### src/rtl/pwm_multi_pkg.sv
// Shared definitions for the multi-channel PWM generator: duty word format,
// clock and PWM frequency constants, the derived reset period, and the
// saturating magnitude helper used by each channel's compare.
package pwm_pkg;

    // Duty word width; the sign bit selects the bridge direction.
    localparam int DUTY_W = 24;

    // System clock and nominal PWM carrier frequency.
    localparam int CLK_FREQ = 32_000_000;
    localparam int PWM_FREQ = 20_000;

    // Carrier period in clock cycles that the block comes out of reset with.
    localparam int DEFAULT_PERIOD = CLK_FREQ / PWM_FREQ;

    // Signed duty: magnitude in clock cycles, negative means reverse drive.
    typedef logic signed [DUTY_W-1:0] duty_t;

    // Unsigned magnitude of a duty word.
    typedef logic [DUTY_W-1:0] mag_t;

    // Largest magnitude representable; the most negative duty saturates here.
    localparam mag_t MAG_MAX = mag_t'((2 ** (DUTY_W - 1)) - 1);

    // Most negative duty word, the one value whose negation overflows.
    localparam duty_t DUTY_MOST_NEG = duty_t'({1'b1, {(DUTY_W - 1){1'b0}}});

    // Absolute value of a duty word, saturating the most negative value so
    // that full reverse drive behaves like full forward drive.
    function automatic mag_t abs_sat(input duty_t duty);
        mag_t result;
        if (duty == DUTY_MOST_NEG) begin
            result = MAG_MAX;
        end else if (duty[DUTY_W-1]) begin
            result = mag_t'(-duty);
        end else begin
            result = mag_t'(duty);
        end
        return result;
    endfunction

endpackage

### src/rtl/pwm_multi_channel.sv
// One PWM channel of pwm_multi. Holds the pending and active duty words,
// compares the shared period counter against the active magnitude, and
// drives the registered PWM and direction outputs.
// Optional feature macro: PWM_DIR_DEADTIME_EN. When defined, a period that
// starts with a reversed duty sign keeps the output low for DEADTIME cycles
// (never longer than that period) so both bridge legs are off while the
// direction pin settles. When undefined, DEADTIME has no effect.
module pwm_channel
    import pwm_pkg::*;
#(
    parameter int CNT_W    = 16,
    parameter int DEADTIME = 32
) (
    input  logic             clk,
    input  logic             reset,
    input  logic [CNT_W-1:0] cnt,
    input  logic             wrap,
    input  logic [CNT_W-1:0] per_act,
    input  logic             wr_sel,
    input  duty_t            wr_duty,
    output logic             pwm_out,
    output logic             dir
);

    // The compare runs at the wider of the counter and duty widths so a
    // magnitude larger than any period is never truncated into a small one.
    localparam int CMP_W = (CNT_W > DUTY_W) ? CNT_W : DUTY_W;

    duty_t            duty_pend;
    duty_t            duty_act;
    mag_t             mag;
    logic [CMP_W-1:0] cnt_ext;
    logic [CMP_W-1:0] mag_ext;
    logic             cmp_high;
    logic             force_low;
    logic             unused_per_act;

    assign mag      = abs_sat(duty_act);
    assign cnt_ext  = CMP_W'(cnt);
    assign mag_ext  = CMP_W'(mag);
    assign cmp_high = (cnt_ext < mag_ext);

    // The dead-time window is cut off by the wrap clear below, so the
    // channel never needs the period length itself.
    assign unused_per_act = ^per_act;

    // Pending duty takes every write; active duty copies pending at wrap so
    // a new duty only shows up from the start of the next period.
    always_ff @(posedge clk or posedge reset) begin
        if (reset) begin
            duty_pend <= '0;
            duty_act  <= '0;
        end else begin
            if (wr_sel) begin
                duty_pend <= wr_duty;
            end
            if (wrap) begin
                duty_act <= duty_pend;
            end
        end
    end

`ifdef PWM_DIR_DEADTIME_EN
    localparam longint DT_MAX = (longint'(1) << CNT_W) - 1;
    localparam logic [CNT_W-1:0] DT_LOAD =
        (longint'(DEADTIME) > DT_MAX) ? '1 : CNT_W'(DEADTIME);

    logic [CNT_W-1:0] dt_cnt;
    logic             sign_change;

    assign sign_change = (duty_pend[DUTY_W-1] != duty_act[DUTY_W-1]);
    assign force_low   = (dt_cnt != '0);

    // Dead-time down-counter: armed at a wrap that reverses the sign, and
    // cleared at every other wrap so a window longer than a short period
    // can never leak into the following one.
    always_ff @(posedge clk or posedge reset) begin
        if (reset) begin
            dt_cnt <= '0;
        end else if (wrap) begin
            dt_cnt <= sign_change ? DT_LOAD : '0;
        end else if (dt_cnt != '0) begin
            dt_cnt <= dt_cnt - CNT_W'(1);
        end
    end
`else
    logic unused_deadtime;

    assign force_low       = 1'b0;
    assign unused_deadtime = (DEADTIME != 0);
`endif

    // Registered outputs: the compare result (masked during dead time) and
    // the sign of the active duty, both one cycle behind the counter.
    always_ff @(posedge clk or posedge reset) begin
        if (reset) begin
            pwm_out <= 1'b0;
            dir     <= 1'b0;
        end else begin
            pwm_out <= cmp_high && !force_low;
            dir     <= duty_act[DUTY_W-1];
        end
    end

endmodule

### src/rtl/pwm_multi.sv
// Multi-channel PWM generator for the motor-driver path. A single period
// counter is shared by CHANNELS signed-duty channels; duty and period
// writes are double-buffered and only take effect when the counter wraps,
// so the H-bridge never sees a truncated or stretched pulse.
// Optional feature macro: PWM_DIR_DEADTIME_EN (dead time on direction
// reversal, implemented inside pwm_channel).
module pwm_multi
    import pwm_pkg::*;
#(
    parameter int CHANNELS       = 4,
    parameter int CNT_W          = 16,
    parameter int DEFAULT_PERIOD = pwm_pkg::DEFAULT_PERIOD,
    parameter int DEADTIME       = 32,
    localparam int CH_W          = (CHANNELS > 1) ? $clog2(CHANNELS) : 1
) (
    input  logic                clk,
    input  logic                reset,
    input  logic                wr_en,
    input  logic [CH_W-1:0]     wr_ch,
    input  duty_t               wr_duty,
    input  logic                per_we,
    input  logic [CNT_W-1:0]    per_val,
    output logic [CHANNELS-1:0] pwm_out,
    output logic [CHANNELS-1:0] dir,
    output logic                period_start
);

    // Shortest legal period; anything smaller is clamped up to this.
    localparam logic [CNT_W-1:0] PER_MIN   = CNT_W'(2);
    localparam logic [CNT_W-1:0] PER_RESET = CNT_W'(DEFAULT_PERIOD);

    logic [CNT_W-1:0]    cnt;
    logic [CNT_W-1:0]    per_act;
    logic [CNT_W-1:0]    per_pend;
    logic                wrap;
    logic [31:0]         wr_ch_ext;
    logic [CHANNELS-1:0] wr_sel;

    assign wrap      = (cnt == (per_act - CNT_W'(1)));
    assign wr_ch_ext = 32'(wr_ch);

    // Shared period counter: runs 0 .. per_act-1 and wraps. per_act only
    // changes at the wrap, so a shortened period can never be overrun.
    always_ff @(posedge clk or posedge reset) begin
        if (reset) begin
            cnt <= '0;
        end else if (wrap) begin
            cnt <= '0;
        end else begin
            cnt <= cnt + CNT_W'(1);
        end
    end

    // Period shadow registers: writes land in pending (clamped to the
    // minimum) and the active period picks them up at the wrap.
    always_ff @(posedge clk or posedge reset) begin
        if (reset) begin
            per_pend <= PER_RESET;
            per_act  <= PER_RESET;
        end else begin
            if (per_we) begin
                per_pend <= (per_val < PER_MIN) ? PER_MIN : per_val;
            end
            if (wrap) begin
                per_act <= per_pend;
            end
        end
    end

    // Period marker, registered so it lines up with the first output cycle
    // of each period.
    always_ff @(posedge clk or posedge reset) begin
        if (reset) begin
            period_start <= 1'b0;
        end else begin
            period_start <= (cnt == '0);
        end
    end

    // Duty write decode: one-hot select of the addressed channel; an index
    // beyond the last channel selects nothing and the write is dropped.
    always_comb begin
        wr_sel = '0;
        for (int i = 0; i < CHANNELS; i++) begin
            if (wr_en && (wr_ch_ext == 32'(i))) begin
                wr_sel[i] = 1'b1;
            end
        end
    end

    for (genvar i = 0; i < CHANNELS; i++) begin : g_ch
        pwm_channel #(
            .CNT_W    (CNT_W),
            .DEADTIME (DEADTIME)
        ) u_channel (
            .clk     (clk),
            .reset   (reset),
            .cnt     (cnt),
            .wrap    (wrap),
            .per_act (per_act),
            .wr_sel  (wr_sel[i]),
            .wr_duty (wr_duty),
            .pwm_out (pwm_out[i]),
            .dir     (dir[i])
        );
    end

endmodule

### config.mk
export PLATFORM = ihp-sg13g2
export DESIGN_NAME = pwm_multi
export DESIGN_NICKNAME = d
export VERILOG_FILES = /design/src/rtl/pwm_multi_pkg.sv /design/src/rtl/pwm_multi_channel.sv /design/src/rtl/pwm_multi.sv
export SDC_FILE = /design/constraint.sdc
export NUM_CORES = 1
export LEC_CHECK = 0
export BUFFER_PORTS_ARGS = -buffer_cell sg13g2_buf_2
export CAP_MARGIN = 10
export CORE_ASPECT_RATIO = 0.5
export CORE_MARGIN = 20
export CORE_UTILIZATION = 38
export CTS_BUF_LIST = sg13g2_buf_4 sg13g2_buf_8 sg13g2_buf_16
export DETAILED_ROUTE_END_ITERATION = 10
export GPL_TIMING_DRIVEN = 0
export PLACE_DENSITY = 0.55
export SLEW_MARGIN = 20
export SYNTH_ARGS = -nofsm -noshare
export SYNTH_HDL_FRONTEND = slang
export SYNTH_SLANG_ARGS = --single-unit
export TNS_END_PERCENT = 100
### constraint.sdc
create_clock -name clk -period 6.1 [get_ports clk]
set_input_delay 1.83 -clock clk [delete_from_list [all_inputs] [get_ports clk]]
set_output_delay 1.83 -clock clk [all_outputs]
set_load 0.005 [all_outputs]
### ihp-sg13g2_excerpts/config.mk
# Excerpt of ihp-sg13g2/config.mk
# The design's config.mk overrides what is set with ?=.
export DONT_USE_CELLS += \
sg13g2_lgcp_1 \
sg13g2_sighold \
sg13g2_slgcp_1 \
sg13g2_dfrbp_2
export IO_PLACER_V ?= Metal2
export IO_PLACER_H ?= Metal3
export MIN_ROUTING_LAYER    ?= Metal2
export MAX_ROUTING_LAYER    ?= Metal5
### ihp-sg13g2_excerpts/tech.lef
# Excerpt of ihp-sg13g2/lef/sg13g2_tech.lef
LAYER Metal2
  TYPE ROUTING ;
  DIRECTION VERTICAL ;
  PITCH 0.48 ;
  WIDTH 0.20 ;
END Metal2
LAYER Metal3
  TYPE ROUTING ;
  DIRECTION HORIZONTAL ;
  PITCH 0.42 ;
  WIDTH 0.20 ;
END Metal3
LAYER Metal4
  TYPE ROUTING ;
  DIRECTION VERTICAL ;
  PITCH 0.48 ;
  WIDTH 0.20 ;
END Metal4
LAYER Metal5
  TYPE ROUTING ;
  DIRECTION HORIZONTAL ;
  PITCH 0.42 ;
  WIDTH 0.20 ;
END Metal5
# Excerpt of ihp-sg13g2/lef/sg13g2_stdcell.lef
SITE CoreSite
  CLASS CORE ;
  SIZE 0.48 BY 3.78 ;
END CoreSite
### ihp-sg13g2_excerpts/setRC.tcl
# Excerpt of ihp-sg13g2/setRC.tcl
# kohm/um and pF/um, for estimates until the routed wires are extracted.
set_layer_rc -layer Metal2 -resistance 2.53519E-03 -capacitance 1.69121E-04
set_layer_rc -layer Metal3 -resistance 1.54329E-03 -capacitance 1.82832E-04
set_layer_rc -layer Metal4 -resistance 6.31424E-04 -capacitance 1.66454E-04
set_layer_rc -layer Metal5 -resistance 6.84051E-04 -capacitance 8.57431E-05
set_wire_rc -signal -resistance 2.07259E-03 -capacitance 1.73072E-04
set_wire_rc -clock -resistance 2.48603E-03 -capacitance 1.44812E-04
### ihp-sg13g2_excerpts/cells.lib
/* Excerpt of the cell library that the flow read, with its values unchanged. It holds, for a
   selection of cell families, the type with the most total area after synthesis of run 1. It also
   covers part of the worst setup path after layout of run 1. Delay tables are given for some arcs
   of that path. The other tables are samples, cut to their first index points. Other cells,
   attributes and tables are omitted. */
/* ihp-sg13g2/lib/sg13g2_stdcell_typ_1p20V_25C.lib */
library (sg13g2_stdcell_typ_1p20V_25C) {
  delay_model : table_lookup;
  capacitive_load_unit (1,pf);
  leakage_power_unit : "1pW";
  time_unit : "1ns";
  voltage_unit : "1V";
  nom_temperature : 25;
  nom_voltage : 1.2;
  operating_conditions (sg13g2_stdcell_typ_1p20V_25C) {
    process : 1;
    temperature : 25;
    voltage : 1.2;
  }
  lu_table_template (TIMING_DELAY_7x7ds1) {
    variable_1 : input_net_transition;
    variable_2 : total_output_net_capacitance;
  }
  power_lut_template (passive_POWER_7x1ds1) {
    variable_1 : input_transition_time;
  }
  cell (sg13g2_buf_1) {
    area : 7.2576;
    cell_leakage_power : 110.317;
    pin (X) {
      direction : "output";
      function : "A";
    }
    pin (A) {
      direction : "input";
      capacitance : 0.00226339;
    }
  }
  cell (sg13g2_buf_8) {
    area : 23.5872;
    pin (X) {
      direction : "output";
      function : "A";
      timing () {
        related_pin : "A";
        timing_sense : positive_unate;
        timing_type : combinational;
        cell_fall (TIMING_DELAY_7x7ds1) {
          index_1 ("0.0186, 0.0966, 0.174, 0.3294, 0.6408, 1.263, 2.5074");
          index_2 ("0.001, 0.1872, 0.312, 0.5184, 0.864, 1.44, 2.4");
          values ( \
            "0.0630408, 0.128584, 0.164302, 0.222447, 0.319423, 0.480942, 0.749679", \
            "0.100198, 0.166951, 0.202729, 0.260967, 0.357986, 0.519298, 0.787991", \
            "0.124937, 0.193854, 0.229647, 0.287936, 0.384826, 0.546217, 0.814808", \
            "0.160674, 0.234479, 0.270332, 0.328381, 0.425315, 0.58644, 0.855168", \
            "0.209615, 0.292884, 0.329405, 0.386781, 0.483137, 0.643491, 0.912004", \
            "0.270826, 0.368124, 0.405768, 0.465241, 0.5607, 0.720198, 0.98756", \
            "0.347584, 0.465706, 0.509064, 0.569767, 0.666411, 0.82741, 1.09411" \
          );
        }
      }
    }
    pin (A) {
      direction : "input";
      capacitance : 0.00856578;
    }
  }
  cell (sg13g2_dfrbpq_1) {
    area : 48.9888;
    cell_leakage_power : 510.516;
    pin (Q) {
      direction : "output";
      function : "IQ";
    }
    pin (CLK) {
      direction : "input";
      capacitance : 0.00276968;
      internal_power () {
        rise_power (passive_POWER_7x1ds1) {
          index_1 ("0.0186, 0.0966, 0.174");
          values ( \
            "0.0110468, 0.0106605, 0.0106869" \
          );
        }
      }
    }
    pin (D) {
      direction : "input";
      capacitance : 0.00141962;
    }
    pin (RESET_B) {
      direction : "input";
      capacitance : 0.00508666;
    }
    ff (IQ,IQN) {
      clear : "RESET_B'";
      clocked_on : "CLK";
      next_state : "D";
    }
  }
  cell (sg13g2_mux2_1) {
    area : 18.144;
    cell_leakage_power : 246.339;
    pin (X) {
      direction : "output";
      function : "(!S*A0)+(S*A1)";
    }
    pin (A0) {
      direction : "input";
      capacitance : 0.00278055;
    }
    pin (A1) {
      direction : "input";
      capacitance : 0.00288461;
    }
    pin (S) {
      direction : "input";
      capacitance : 0.00505031;
    }
  }
  cell (sg13g2_nor2b_2) {
    area : 12.7008;
    pin (Y) {
      direction : "output";
      function : "!(A+!B_N)";
      timing () {
        related_pin : "B_N";
        timing_sense : positive_unate;
        timing_type : combinational;
        cell_rise (TIMING_DELAY_7x7ds1) {
          index_1 ("0.0186, 0.0966, 0.174, 0.3294, 0.6408, 1.263, 2.5074");
          index_2 ("0.001, 0.0468, 0.078, 0.1296, 0.216, 0.36, 0.6");
          values ( \
            "0.0785573, 0.213982, 0.30378, 0.452294, 0.700361, 1.11411, 1.80351", \
            "0.116584, 0.252127, 0.34221, 0.490906, 0.739416, 1.15316, 1.84362", \
            "0.14183, 0.278166, 0.368214, 0.51686, 0.765546, 1.17908, 1.86885", \
            "0.178896, 0.316831, 0.406917, 0.555457, 0.803968, 1.21797, 1.90772", \
            "0.230183, 0.372619, 0.462722, 0.611102, 0.859727, 1.27363, 1.96328", \
            "0.299348, 0.451771, 0.541562, 0.690273, 0.938432, 1.35275, 2.04218", \
            "0.39223, 0.563752, 0.653312, 0.801278, 1.05065, 1.46385, 2.15312" \
          );
        }
      }
    }
    pin (A) {
      direction : "input";
      capacitance : 0.00567165;
    }
    pin (B_N) {
      direction : "input";
      capacitance : 0.00268047;
    }
  }
  cell (sg13g2_o21ai_1) {
    area : 9.072;
    cell_leakage_power : 126.64;
    pin (Y) {
      direction : "output";
      function : "!((A1+A2)*B1)";
    }
    pin (A1) {
      direction : "input";
      capacitance : 0.00337155;
    }
    pin (A2) {
      direction : "input";
      capacitance : 0.0033406;
    }
    pin (B1) {
      direction : "input";
      capacitance : 0.00320963;
    }
  }
  cell (sg13g2_or4_1) {
    area : 14.5152;
    pin (X) {
      direction : "output";
      function : "(A+B+C+D)";
      timing () {
        related_pin : "A";
        timing_sense : positive_unate;
        timing_type : combinational;
        cell_rise (TIMING_DELAY_7x7ds1) {
          index_1 ("0.0186, 0.0966, 0.174, 0.3294, 0.6408, 1.263, 2.5074");
          index_2 ("0.001, 0.0234, 0.039, 0.0648, 0.108, 0.18, 0.3");
          values ( \
            "0.06755, 0.137191, 0.181376, 0.253754, 0.374124, 0.573957, 0.906342", \
            "0.11063, 0.180118, 0.224318, 0.296609, 0.416869, 0.616705, 0.949453", \
            "0.140399, 0.211122, 0.255161, 0.327415, 0.4478, 0.64793, 0.980178", \
            "0.184615, 0.257854, 0.301954, 0.374176, 0.493989, 0.693907, 1.02624", \
            "0.248172, 0.327626, 0.371061, 0.442376, 0.561968, 0.76142, 1.09428", \
            "0.332835, 0.426097, 0.469026, 0.540406, 0.659836, 0.858602, 1.19016", \
            "0.443045, 0.556903, 0.60382, 0.675126, 0.794658, 0.993537, 1.32518" \
          );
        }
      }
    }
    pin (A) {
      direction : "input";
      capacitance : 0.00258785;
    }
    pin (B) {
      direction : "input";
      capacitance : 0.00249715;
    }
    pin (C) {
      direction : "input";
      capacitance : 0.00246439;
    }
    pin (D) {
      direction : "input";
      capacitance : 0.00238229;
    }
  }
}
The excerpt's cells in the synthesized netlist of run 1
{"lib_cell": "dfrbpq_1", "count": 249, "total_area_um2": 12198.2}
{"lib_cell": "mux2_1", "count": 229, "total_area_um2": 4155.0}
{"lib_cell": "o21ai_1", "count": 99, "total_area_um2": 898.1}
{"lib_cell": "buf_1", "count": 120, "total_area_um2": 870.9}
{"lib_cell": "or4_1", "count": 23, "total_area_um2": 333.8}
{"lib_cell": "buf_8", "count": 4, "total_area_um2": 94.3}
{"lib_cell": "nor2b_2", "count": 1, "total_area_um2": 12.7}
{"lib_cell": "types not in the excerpt (26)", "count": 700, "total_area_um2": 7251.0}
{"lib_cell": "all cells", "count": 1425, "total_area_um2": 25814.1}

Cell delays on the worst setup path of the routed design of run 1
Loads are pin plus wire capacitance. Wire resistance can move a delay away from a plain table lookup.
{"block": "layout_launch", "path_kind": "reg2reg", "launch_clk_at_ns": 0.2656}
{"lib_cell": "dfrbpq_1", "pins": "CLK -> Q", "edges": "rise -> fall", "wire_delay_in_ns": 0.0000, "input_transition_ns": 0.0244, "load_pF": 0.0087, "arc_delay_ns": 0.1758}
{"lib_cell": "buf_8", "pins": "A -> X", "edges": "fall -> fall", "wire_delay_in_ns": 0.0000, "input_transition_ns": 0.0354, "load_pF": 0.0402, "arc_delay_ns": 0.0846}
{"lib_cell": "nor4_2", "pins": "A -> Y", "edges": "fall -> rise", "wire_delay_in_ns": 0.0008, "input_transition_ns": 0.0300, "load_pF": 0.0139, "arc_delay_ns": 0.1922}
{"lib_cell": "nand4_1", "pins": "C -> Y", "edges": "rise -> fall", "wire_delay_in_ns": 0.0002, "input_transition_ns": 0.1742, "load_pF": 0.0176, "arc_delay_ns": 0.2633}
{"lib_cell": "or4_1", "pins": "D -> X", "edges": "fall -> fall", "wire_delay_in_ns": 0.0004, "input_transition_ns": 0.2259, "load_pF": 0.0178, "arc_delay_ns": 0.2690}
{"lib_cell": "nor3_2", "pins": "C -> Y", "edges": "fall -> rise", "wire_delay_in_ns": 0.0002, "input_transition_ns": 0.0932, "load_pF": 0.0142, "arc_delay_ns": 0.1296}
{"lib_cell": "nor2b_2", "pins": "B_N -> Y", "edges": "rise -> rise", "wire_delay_in_ns": 0.0002, "input_transition_ns": 0.1277, "load_pF": 0.0142, "arc_delay_ns": 0.1658}
{"lib_cell": "mux2_1", "pins": "S -> X", "edges": "rise -> fall", "wire_delay_in_ns": 0.0001, "input_transition_ns": 0.0794, "load_pF": 0.0048, "arc_delay_ns": 0.1757}
{"lib_cell": "a22oi_1", "pins": "A2 -> Y", "edges": "fall -> rise", "wire_delay_in_ns": 0.0000, "input_transition_ns": 0.0397, "load_pF": 0.0038, "arc_delay_ns": 0.0859}
{"lib_cell": "or4_1", "pins": "A -> X", "edges": "rise -> rise", "wire_delay_in_ns": 0.0000, "input_transition_ns": 0.0746, "load_pF": 0.0066, "arc_delay_ns": 0.1157}
{"lib_cell": "buf_4", "pins": "A -> X", "edges": "rise -> rise", "wire_delay_in_ns": 0.0001, "input_transition_ns": 0.0397, "load_pF": 0.0274, "arc_delay_ns": 0.1037}
{"lib_cell": "buf_16", "pins": "A -> X", "edges": "rise -> rise", "wire_delay_in_ns": 0.0001, "input_transition_ns": 0.0433, "load_pF": 0.0740, "arc_delay_ns": 0.0808}
{"lib_cell": "buf_1", "pins": "A -> X", "edges": "rise -> rise", "wire_delay_in_ns": 0.0038, "input_transition_ns": 0.0327, "load_pF": 0.1917, "arc_delay_ns": 0.5826}
{"lib_cell": "buf_16", "pins": "A -> X", "edges": "rise -> rise", "wire_delay_in_ns": 0.0148, "input_transition_ns": 0.7786, "load_pF": 0.0421, "arc_delay_ns": 0.2271}
{"lib_cell": "buf_1", "pins": "A -> X", "edges": "rise -> rise", "wire_delay_in_ns": 0.0002, "input_transition_ns": 0.0546, "load_pF": 0.0822, "arc_delay_ns": 0.2918}
{"lib_cell": "mux2_1", "pins": "S -> X", "edges": "rise -> fall", "wire_delay_in_ns": 0.0005, "input_transition_ns": 0.3381, "load_pF": 0.0040, "arc_delay_ns": 0.2338}
{"block": "layout_path_end", "arrival_time_ns": 3.4647, "t_required_ns": 6.2402, "path_slack_ns": 2.7754}

==> results of run 1 <==
[critical path, stage by stage, from the launching register on]
cell and delay (ns):
dfrbpq_1 0.18, buf_8 0.08, nor4_2 0.19, nand4_1 0.26, or4_1 0.27, nor3_2 0.13
nor2b_2 0.17, mux2_1 0.18, a22oi_1 0.09, or4_1 0.12, buf_4 0.10, buf_16 0.08
buf_1 0.58, buf_16 0.23, buf_1 0.29, mux2_1 0.23
[logic make-up after synthesis]
logic type | after synthesis | synth area share
xor+xnor | 61 | 0.0343
compound gates | 243 | 0.0960
buf+inv | 195 | 0.0706
simple gates | 448 | 0.166
flops | 249 | 0.473
mux | 229 | 0.161
[registers in the layout (all words and copies together) (netlist names)]
signal                    count
g_ch.u_channel.duty_act      96
cnt                          16
per_pend                     16
per_act                      16
g_ch.u_channel.dir            4
g_ch.u_channel.duty_pend     96
g_ch.u_channel.pwm_out        4
period_start                  1
[how the worst max path moves through the flow]
| stage | end | slack (ns) | cells after the start |
|---|---|---|---|
| after floorplan | cnt[0] | 1.93 | 1 |
| after global placement | per_pend[10] | 0.91 | 2 |
| after detailed placement | g_ch[1].u_channel.duty_act[3] | 2.64 | 15 |
| after CTS | g_ch[1].u_channel.duty_act[4] | 2.62 | 15 |
| after global routing | g_ch[1].u_channel.duty_act[5] | 2.46 | 15 |
| final | g_ch[2].u_channel.duty_act[22] | 2.78 | 15 |
[cell type report]
type | instances | area [sq um]
buffer | 139 | 1520
clock buffer | 42 | 1910
clock inverter | 1 | 5.44
fill | 3907 | 37700
inverter | 56 | 307
multi-input combinational | 981 | 11800
sequential | 249 | 12200
timing repair buffer | 169 | 1320
[metal layers]
metal | up-vias | wire [um] | track usage
Metal5 | - | 69 | 0
Metal4 | 10 | 1750 | 0.000777
Metal3 | 333 | 30500 | 0.158
Metal2 | 5362 | 27700 | 0.182
Metal1 | 5674 | - | -
[cell usage after synthesis, types with 3 or more instances]
cell and number:
nand4_1 28, a21oi_1 65, nand3b_1 12, or3_1 14, and3_1 14, nand2b_1 18
and4_1 6, and2_1 33, nor3_1 41, a22oi_1 31, nand3_1 48, buf_4 3
buf_16 11, xor2_1 19, mux2_1 229, inv_1 56, nor2_1 80, nor2b_1 23
xnor2_1 42, nor4_1 25, or2_1 18, a21o_1 24, buf_1 120, dfrbpq_1 249
nand2_1 58, nor3_2 3, o21ai_1 99, a221oi_1 24, buf_8 4, or4_1 23
nor4_2 3
[metrics by stage]
stage	cell area, sq um	util	std cells
final	29100	0.435	1637
after global routing	29100	0.435	1637
after CTS	29100	0.435	1637
after detailed placement	27100	0.406	1594
after global placement	26300	0.394	1478
after floorplan	25800	-	1425
[power by group]
part	total (mW)	switching (mW)	internal, mW
logic	0.139	0.0607	0.0785
clock network	1.51	0.508	1.00
registers	2.40	0.0447	2.36
total	4.05	0.613	3.44
==> metrics.md, run 1 <==
| Metric | Value |
|---|---|
| Status | finished, final reports clean |
| Initial antenna violation count | 0 |
| Synthesized area per cell | around 18 sq um |
| Placement row count | between 40 and 50 |
| Critical Path AT | approximately 3.5 ns |
| Vias | about 11000 |
| Yosys top cell by area | dfrbpq_1 |
| H-tree level count | 3 |
| First-pass GRT wire length | 89.5 mm |
| Initial DRC Count | ~640 |
| CP max FO | 8 |
| Unique masters post-synth | 33 |
| Post-route minimum period | around 3.3 ns |
| Fin. Hold Viols | 0 |
| WHS Path Cells | 0 |
| Critical setup path kind | flop to flop |
| Flop2flop setup slack | 2.78 ns |
| Die Area | about 92000 sq um |
| Max-fanout violation count | 0 |
| # diodes | 0 |
| PortBufs | 53 |
| Synth top area cells | dfrbpq_1 47%, mux2_1 16%, o21ai_1 3.5% |
| R2R depth | 15 |
| Routability cong. | 0.465 |
| Min-Delay Startpoint | g_ch[0].u_channel.duty_act[23] |
| Chip width | 409 um |
| Hold/Removal Path Class | flop to flop |
| Final Power | between 4 and 5 mW |
| Unrepaired setup endpoints after global routing | no |
| Clk sink count | about 250 |
| # IOs | 55 |
| Count of final setup violators | 0 |
| Post-CTS sizing | 0 |
| Max-slew violation count | 0 |
| Predominant post-synthesis flop cell | dfrbpq_1 |
| TritonCTS clock tree | built |
| Core Region | about 67000 sq um |
| Total global routing overflow | 0 |
| Hold Slack | 0.217 ns |
| Most frequent cells in the layout | 249 x dfrbpq_1, 236 x buf_1, 229 x mux2_1 |
| Remaining DRCs | 0 |
| Max clock buf depth | 3 |
| Max Clock Freq | 301 MHz |
| Yosys top cell area share | 0.473 |
| Max Cap Viol | 0 |
| Effective utilization at floorplan | 0.386 |
| Seq cells post-synth | roughly 250 |
| Area growth, synth to finish | 12.5% |
| Final net count | around 1700 |
| Worst Path Required | 6.24 ns |
| Yosys Warn Count | 1 |
| Post-cts hold buffer count | 0 |
| Wirelength per Cell | 36.7 um |
| Netlist Area Pre-Place | ~26000 sq um |
| Startpoint Class | flop |
| Post-CTS setup buffer count | 0 |
| Pin count of the biggest net entering global routing | 9 |
| Reg-to-reg endpoint | g_ch[2].u_channel.duty_act[22] |
| CP startpoint | per_act[1] |
| Sequential element share of the synthesized area | 0.473 |
| DR pass1 iterations | 6 |
| Final worst slack | 2.78 ns |
| Skew-Pair Late Insertion Delay | ~0.27 ns |
| Synth Instances | between 1000 and 1500 |
| Vias in the first global route | around 12000 |
| Post-Syn Nets | between 1000 and 1500 |
| Commonest non-fill, non-tap cell in the layout | dfrbpq_1 |
| Static Leak | roughly 2600 nW |
| CP endpoint kind | flop |
| Final wirelength | 60.1 mm |
| All-Layer GR Usage | 0.0847 |
| Worst vdd ir | 1.67 mV |
| Reg-to-Reg Start | per_act[1] |
| Vias per std cell | between 6 and 7 |
| WHS Endpoint | g_ch[0].u_channel.dir |
| TritonCTS buffer count | approximately 40 |
| Clock Skews | a little over 0.008 ns |
| Worst slack at placement | about 2.6 ns |
| Clock Tree Root | buf_16 |
| Max transition margin | 0.689 |
| Final ANT Viol Nets | 0 |
| Fraction of layout cells with a size suffix above 1 | 0.0745 |
| Final HPWL DP | 48.3 mm |
| Tap cell count | 0 |
| Worst-margin pin slew | between 0.7 and 0.8 ns |
| Fin crit share | 0.545 |
| Die extent in y | ~220 um |
| Clk slew on worst S/H paths | about 0.02 ns |
| Pwr dens | 139 nW/um^2 |
| Setup TNS | 0 ns |
(Power assumes the default switching activity.)
==> run 2: changes to the inputs <==
--- a/config.mk
+++ b/config.mk
@@ -13,7 +13,7 @@
 export CTS_BUF_LIST = sg13g2_buf_4 sg13g2_buf_8 sg13g2_buf_16
 export DETAILED_ROUTE_END_ITERATION = 10
 export GPL_TIMING_DRIVEN = 0
-export PLACE_DENSITY = 0.55
+export PLACE_DENSITY = 0.52
 export SLEW_MARGIN = 20
 export SYNTH_ARGS = -nofsm -noshare
 export SYNTH_HDL_FRONTEND = slang
==> constraint.sdc (replaced) <==
create_clock -name clk -period 3.1 [get_ports clk]
set_input_delay 0.93 -clock clk [delete_from_list [all_inputs] [get_ports clk]]
set_output_delay 0.93 -clock clk [all_outputs]
set_load 0.005 [all_outputs]
==> run 2 against run 1 <==
Final area is essentially flat. Setup slack worse by 2.5 ns. Routed wire length rose by 1.4%. Critical path type unchanged. Register-to-register slack got worse by 2.5 ns. Critical path depth stayed put. First-iteration DRC count fell by 15%. Count of clock-buffer cells in the layout is the same.
==> metrics.md, run 2 (same netlist as run 1, synthesis figures left out) <==
| Metric | Value |
|---|---|
| Status | finished, final reports clean |
| CP max FO | 8 (unchanged) |
| Remaining DRCs | 0 (unchanged) |
| Pin count of the biggest net entering global routing | 9 (unchanged) |
| Switching share of power | 0.152 (+0.000266) |
| Max Clock Freq | 352 MHz (+17%) |
| Worst-margin pin slew | 0.675 ns (-0.104 ns) |
| Initial DRC Count | 545 (-15%) |
| Regs by FF count | g_ch.u_channel.duty_act x96, g_ch.u_channel.duty_pend x96 |
| Final wirelength | 60.9 mm (+1.4%) |
| Initial antenna violation count | 0 (unchanged) |
| Max clock buf depth | 3 (unchanged) |
| Core Region | 66800 sq um (unchanged) |
| # fillers | 3931 (+0.61%) |
| Reg-to-Reg Start | per_act[1] |
| Max-slew violation count | 0 (unchanged) |
| Commonest non-fill, non-tap cell in the layout | dfrbpq_1 |
| WHS Endpoint | g_ch[0].u_channel.dir |
| Flop2flop setup slack | 0.26 ns (-2.52 ns) |
| Logic pwr share | 0.034 (about the same) |
| Reg-to-reg endpoint | g_ch[0].u_channel.duty_act[3] |
| Clk sink count | 249 (unchanged) |
| PortBufs | 53 (unchanged) |
| Critical setup path kind | flop to flop |
| Max-fanout violation count | 0 (unchanged) |
| Fin cells | 1638 (+0.061%) |
| Skew-Pair Late Insertion Delay | 0.27 ns (about the same) |
| Die Area | 91700 sq um (unchanged) |
| Max transition margin | 0.731 (+0.0414) |
| Area growth, synth to finish | 12.6% (about the same) |
| Startpoint Class | flop |
| Clk pwr share | 0.374 (about the same) |
| Post-CTS setup buffer count | 0 (unchanged) |
| Critical Path AT | 2.99 ns (-0.47 ns) |
| DP Area | 27200 sq um (about the same) |
| CP endpoint kind | flop |
| Pwr dens | 274 nW/um^2 (+97%) |
| Fin crit share | 0.918 (+0.373) |
| Int Pwr | 6.76 mW (+97%) |
| Clk slew on worst S/H paths | 0.03 ns (about the same) |
| Final ANT Viol Nets | 0 (unchanged) |
| Tap cell count | 0 (unchanged) |
| Most frequent cells in the layout | 249 x dfrbpq_1, 234 x buf_1, 229 x mux2_1 |
| Clock Skews | 0.0113 ns (+0.00304 ns) |
| WHS Path Cells | 0 (unchanged) |
| Total global routing overflow | 0 (unchanged) |
| Placed instance count | 1595 (+0.063%) |
| Die extent in y | 224 um (unchanged) |
| TritonCTS buffer count | 41 (unchanged) |
| Wirelength per Cell | 37.2 um (+1.4%) |
| # diodes | 0 (unchanged) |
| Max Cap Viol | 0 (unchanged) |
| Post-layout util | 0.435 (about the same) |
| Final Instance Area | 29100 sq um (about the same) |
| Vias | 11400 (-0.11%) |
| Fraction of layout cells with a size suffix above 1 | 0.0763 (+0.00179) |
| Min-Delay Startpoint | g_ch[0].u_channel.duty_act[23] |
| Vias in the first global route | 12000 (+0.81%) |
| Post-route minimum period | 2.84 ns (-0.480 ns) |
| Hold/Removal Path Class | flop to flop |
| Worst Path Required | 3.25 ns (-2.99 ns) |
| P_sw | 1.21 mW (+97%) |
| Fin. Hold Viols | 0 (unchanged) |
| Hold Slack | 0.214 ns (-0.00385 ns) |
| R2R depth | 15 (unchanged) |
| Worst vdd ir | 8.24 mV (+390%) |
| Vias per std cell | 6.94 (-0.18%) |
| TritonCTS clock tree | built |
| Setup TNS | 0 ns (unchanged) |
| Final net count | 1684 (+0.059%) |
| Placement row count | 48 (unchanged) |
| Unrepaired setup endpoints after global routing | no |
| Clock Tree Root | buf_16 |
| Static Leak | 2560 nW (-0.18%) |
| Count of final setup violators | 0 (unchanged) |
| H-tree level count | 3 (unchanged) |
| All-Layer GR Usage | 0.0869 (+0.00225) |
| Final HPWL DP | 49.0 mm (+1.4%) |
| Chip width | 409 um (unchanged) |
| DR pass1 iterations | 4 (-2) |
| Effective utilization at floorplan | 0.386 (unchanged) |
| First-pass GRT wire length | 91.2 mm (+1.9%) |
| # IOs | 55 (unchanged) |
| Share of power burned in registers | 0.592 (about the same) |
| Routability cong. | 0.467 (+0.39%) |
[run 2: cell count changes in the layout (fill, tap and decap cells not counted), sizes merged]
cell / before / now
buf: 350 / 351
[run 2: power by group through the flow]
stage	sequential (mW)	combinational (mW)	clock [mW]
2_1_floorplan	4.73	0.185	0
3_3_place_gp	4.77	0.251	0
3_5_place_dp	4.75	0.277	0
4_1_cts	4.72	0.278	3.00
5_1_grt	4.74	0.303	3.13
6_report	4.72	0.274	2.98
[run 2: how the worst max path moves through the flow]
stage	from	endpoint	slack (ns)	depth (start not counted)
3_3_place_gp	reset	per_pend[0]	0.15	2
3_5_place_dp	per_act[1]	g_ch[1].u_channel.duty_act[2]	-0.30	15
4_1_cts	per_act[1]	g_ch[3].u_channel.duty_act[4]	0.16	15
5_1_grt	per_act[0]	g_ch[2].u_channel.duty_act[8]	0.002	15
2_1_floorplan	reset	cnt[0]	0.87	1
6_report	per_act[1]	g_ch[0].u_channel.duty_act[3]	0.26	15
[run 2: what timing repair did]
action | CTS | global route
gates resized for setup | 2 | 2
gates cloned | 0 | 0
hold buffers | 0 | 0
endpoints found under the setup margin | 64 | 16
[run 2: layout make-up]
type	instances	area (sq um)	area share
Clock buffer	42	1910	0.0655
Sequential cell	249	12200	0.420
Buffer	139	1520	0.0522
Timing Repair Buffer	170	1340	0.0461
Inverter	56	310	0.0107
Clock inverter	1	5.44	0.000187
Multi-Input combinational cell	981	11800	0.406
[run 2: stage by stage]
| step | setup slack, ns | power (mW) |
|---|---|---|
| finish | 0.255 | 7.97 |
| global route | 0.00239 | 8.17 |
| CTS | 0.160 | 8.01 |
| detailed placement | -0.299 | 5.03 |
| global placement | 0.146 | 5.02 |
| floorplan | 0.867 | 4.91 |
[run 2: critical path, stage by stage, from the launching register on]
cell and delay, ns:
dfrbpq_1 0.18, buf_8 0.08, nor4_2 0.20, nand4_1 0.27
or4_1 0.27, nor3_2 0.13, nor2b_2 0.16, mux2_1 0.17
a22oi_1 0.09, or4_1 0.12, buf_4 0.11, buf_16 0.08
buf_4 0.22, buf_16 0.13, buf_1 0.26, mux2_1 0.22
[run 2: metal layers]
layer / wire length (um) / GRT usage
Metal4: 1830 / 0.00137
Metal5: 200 / 0.000519
Metal3: 31900 / 0.167
Metal2: 27000 / 0.180
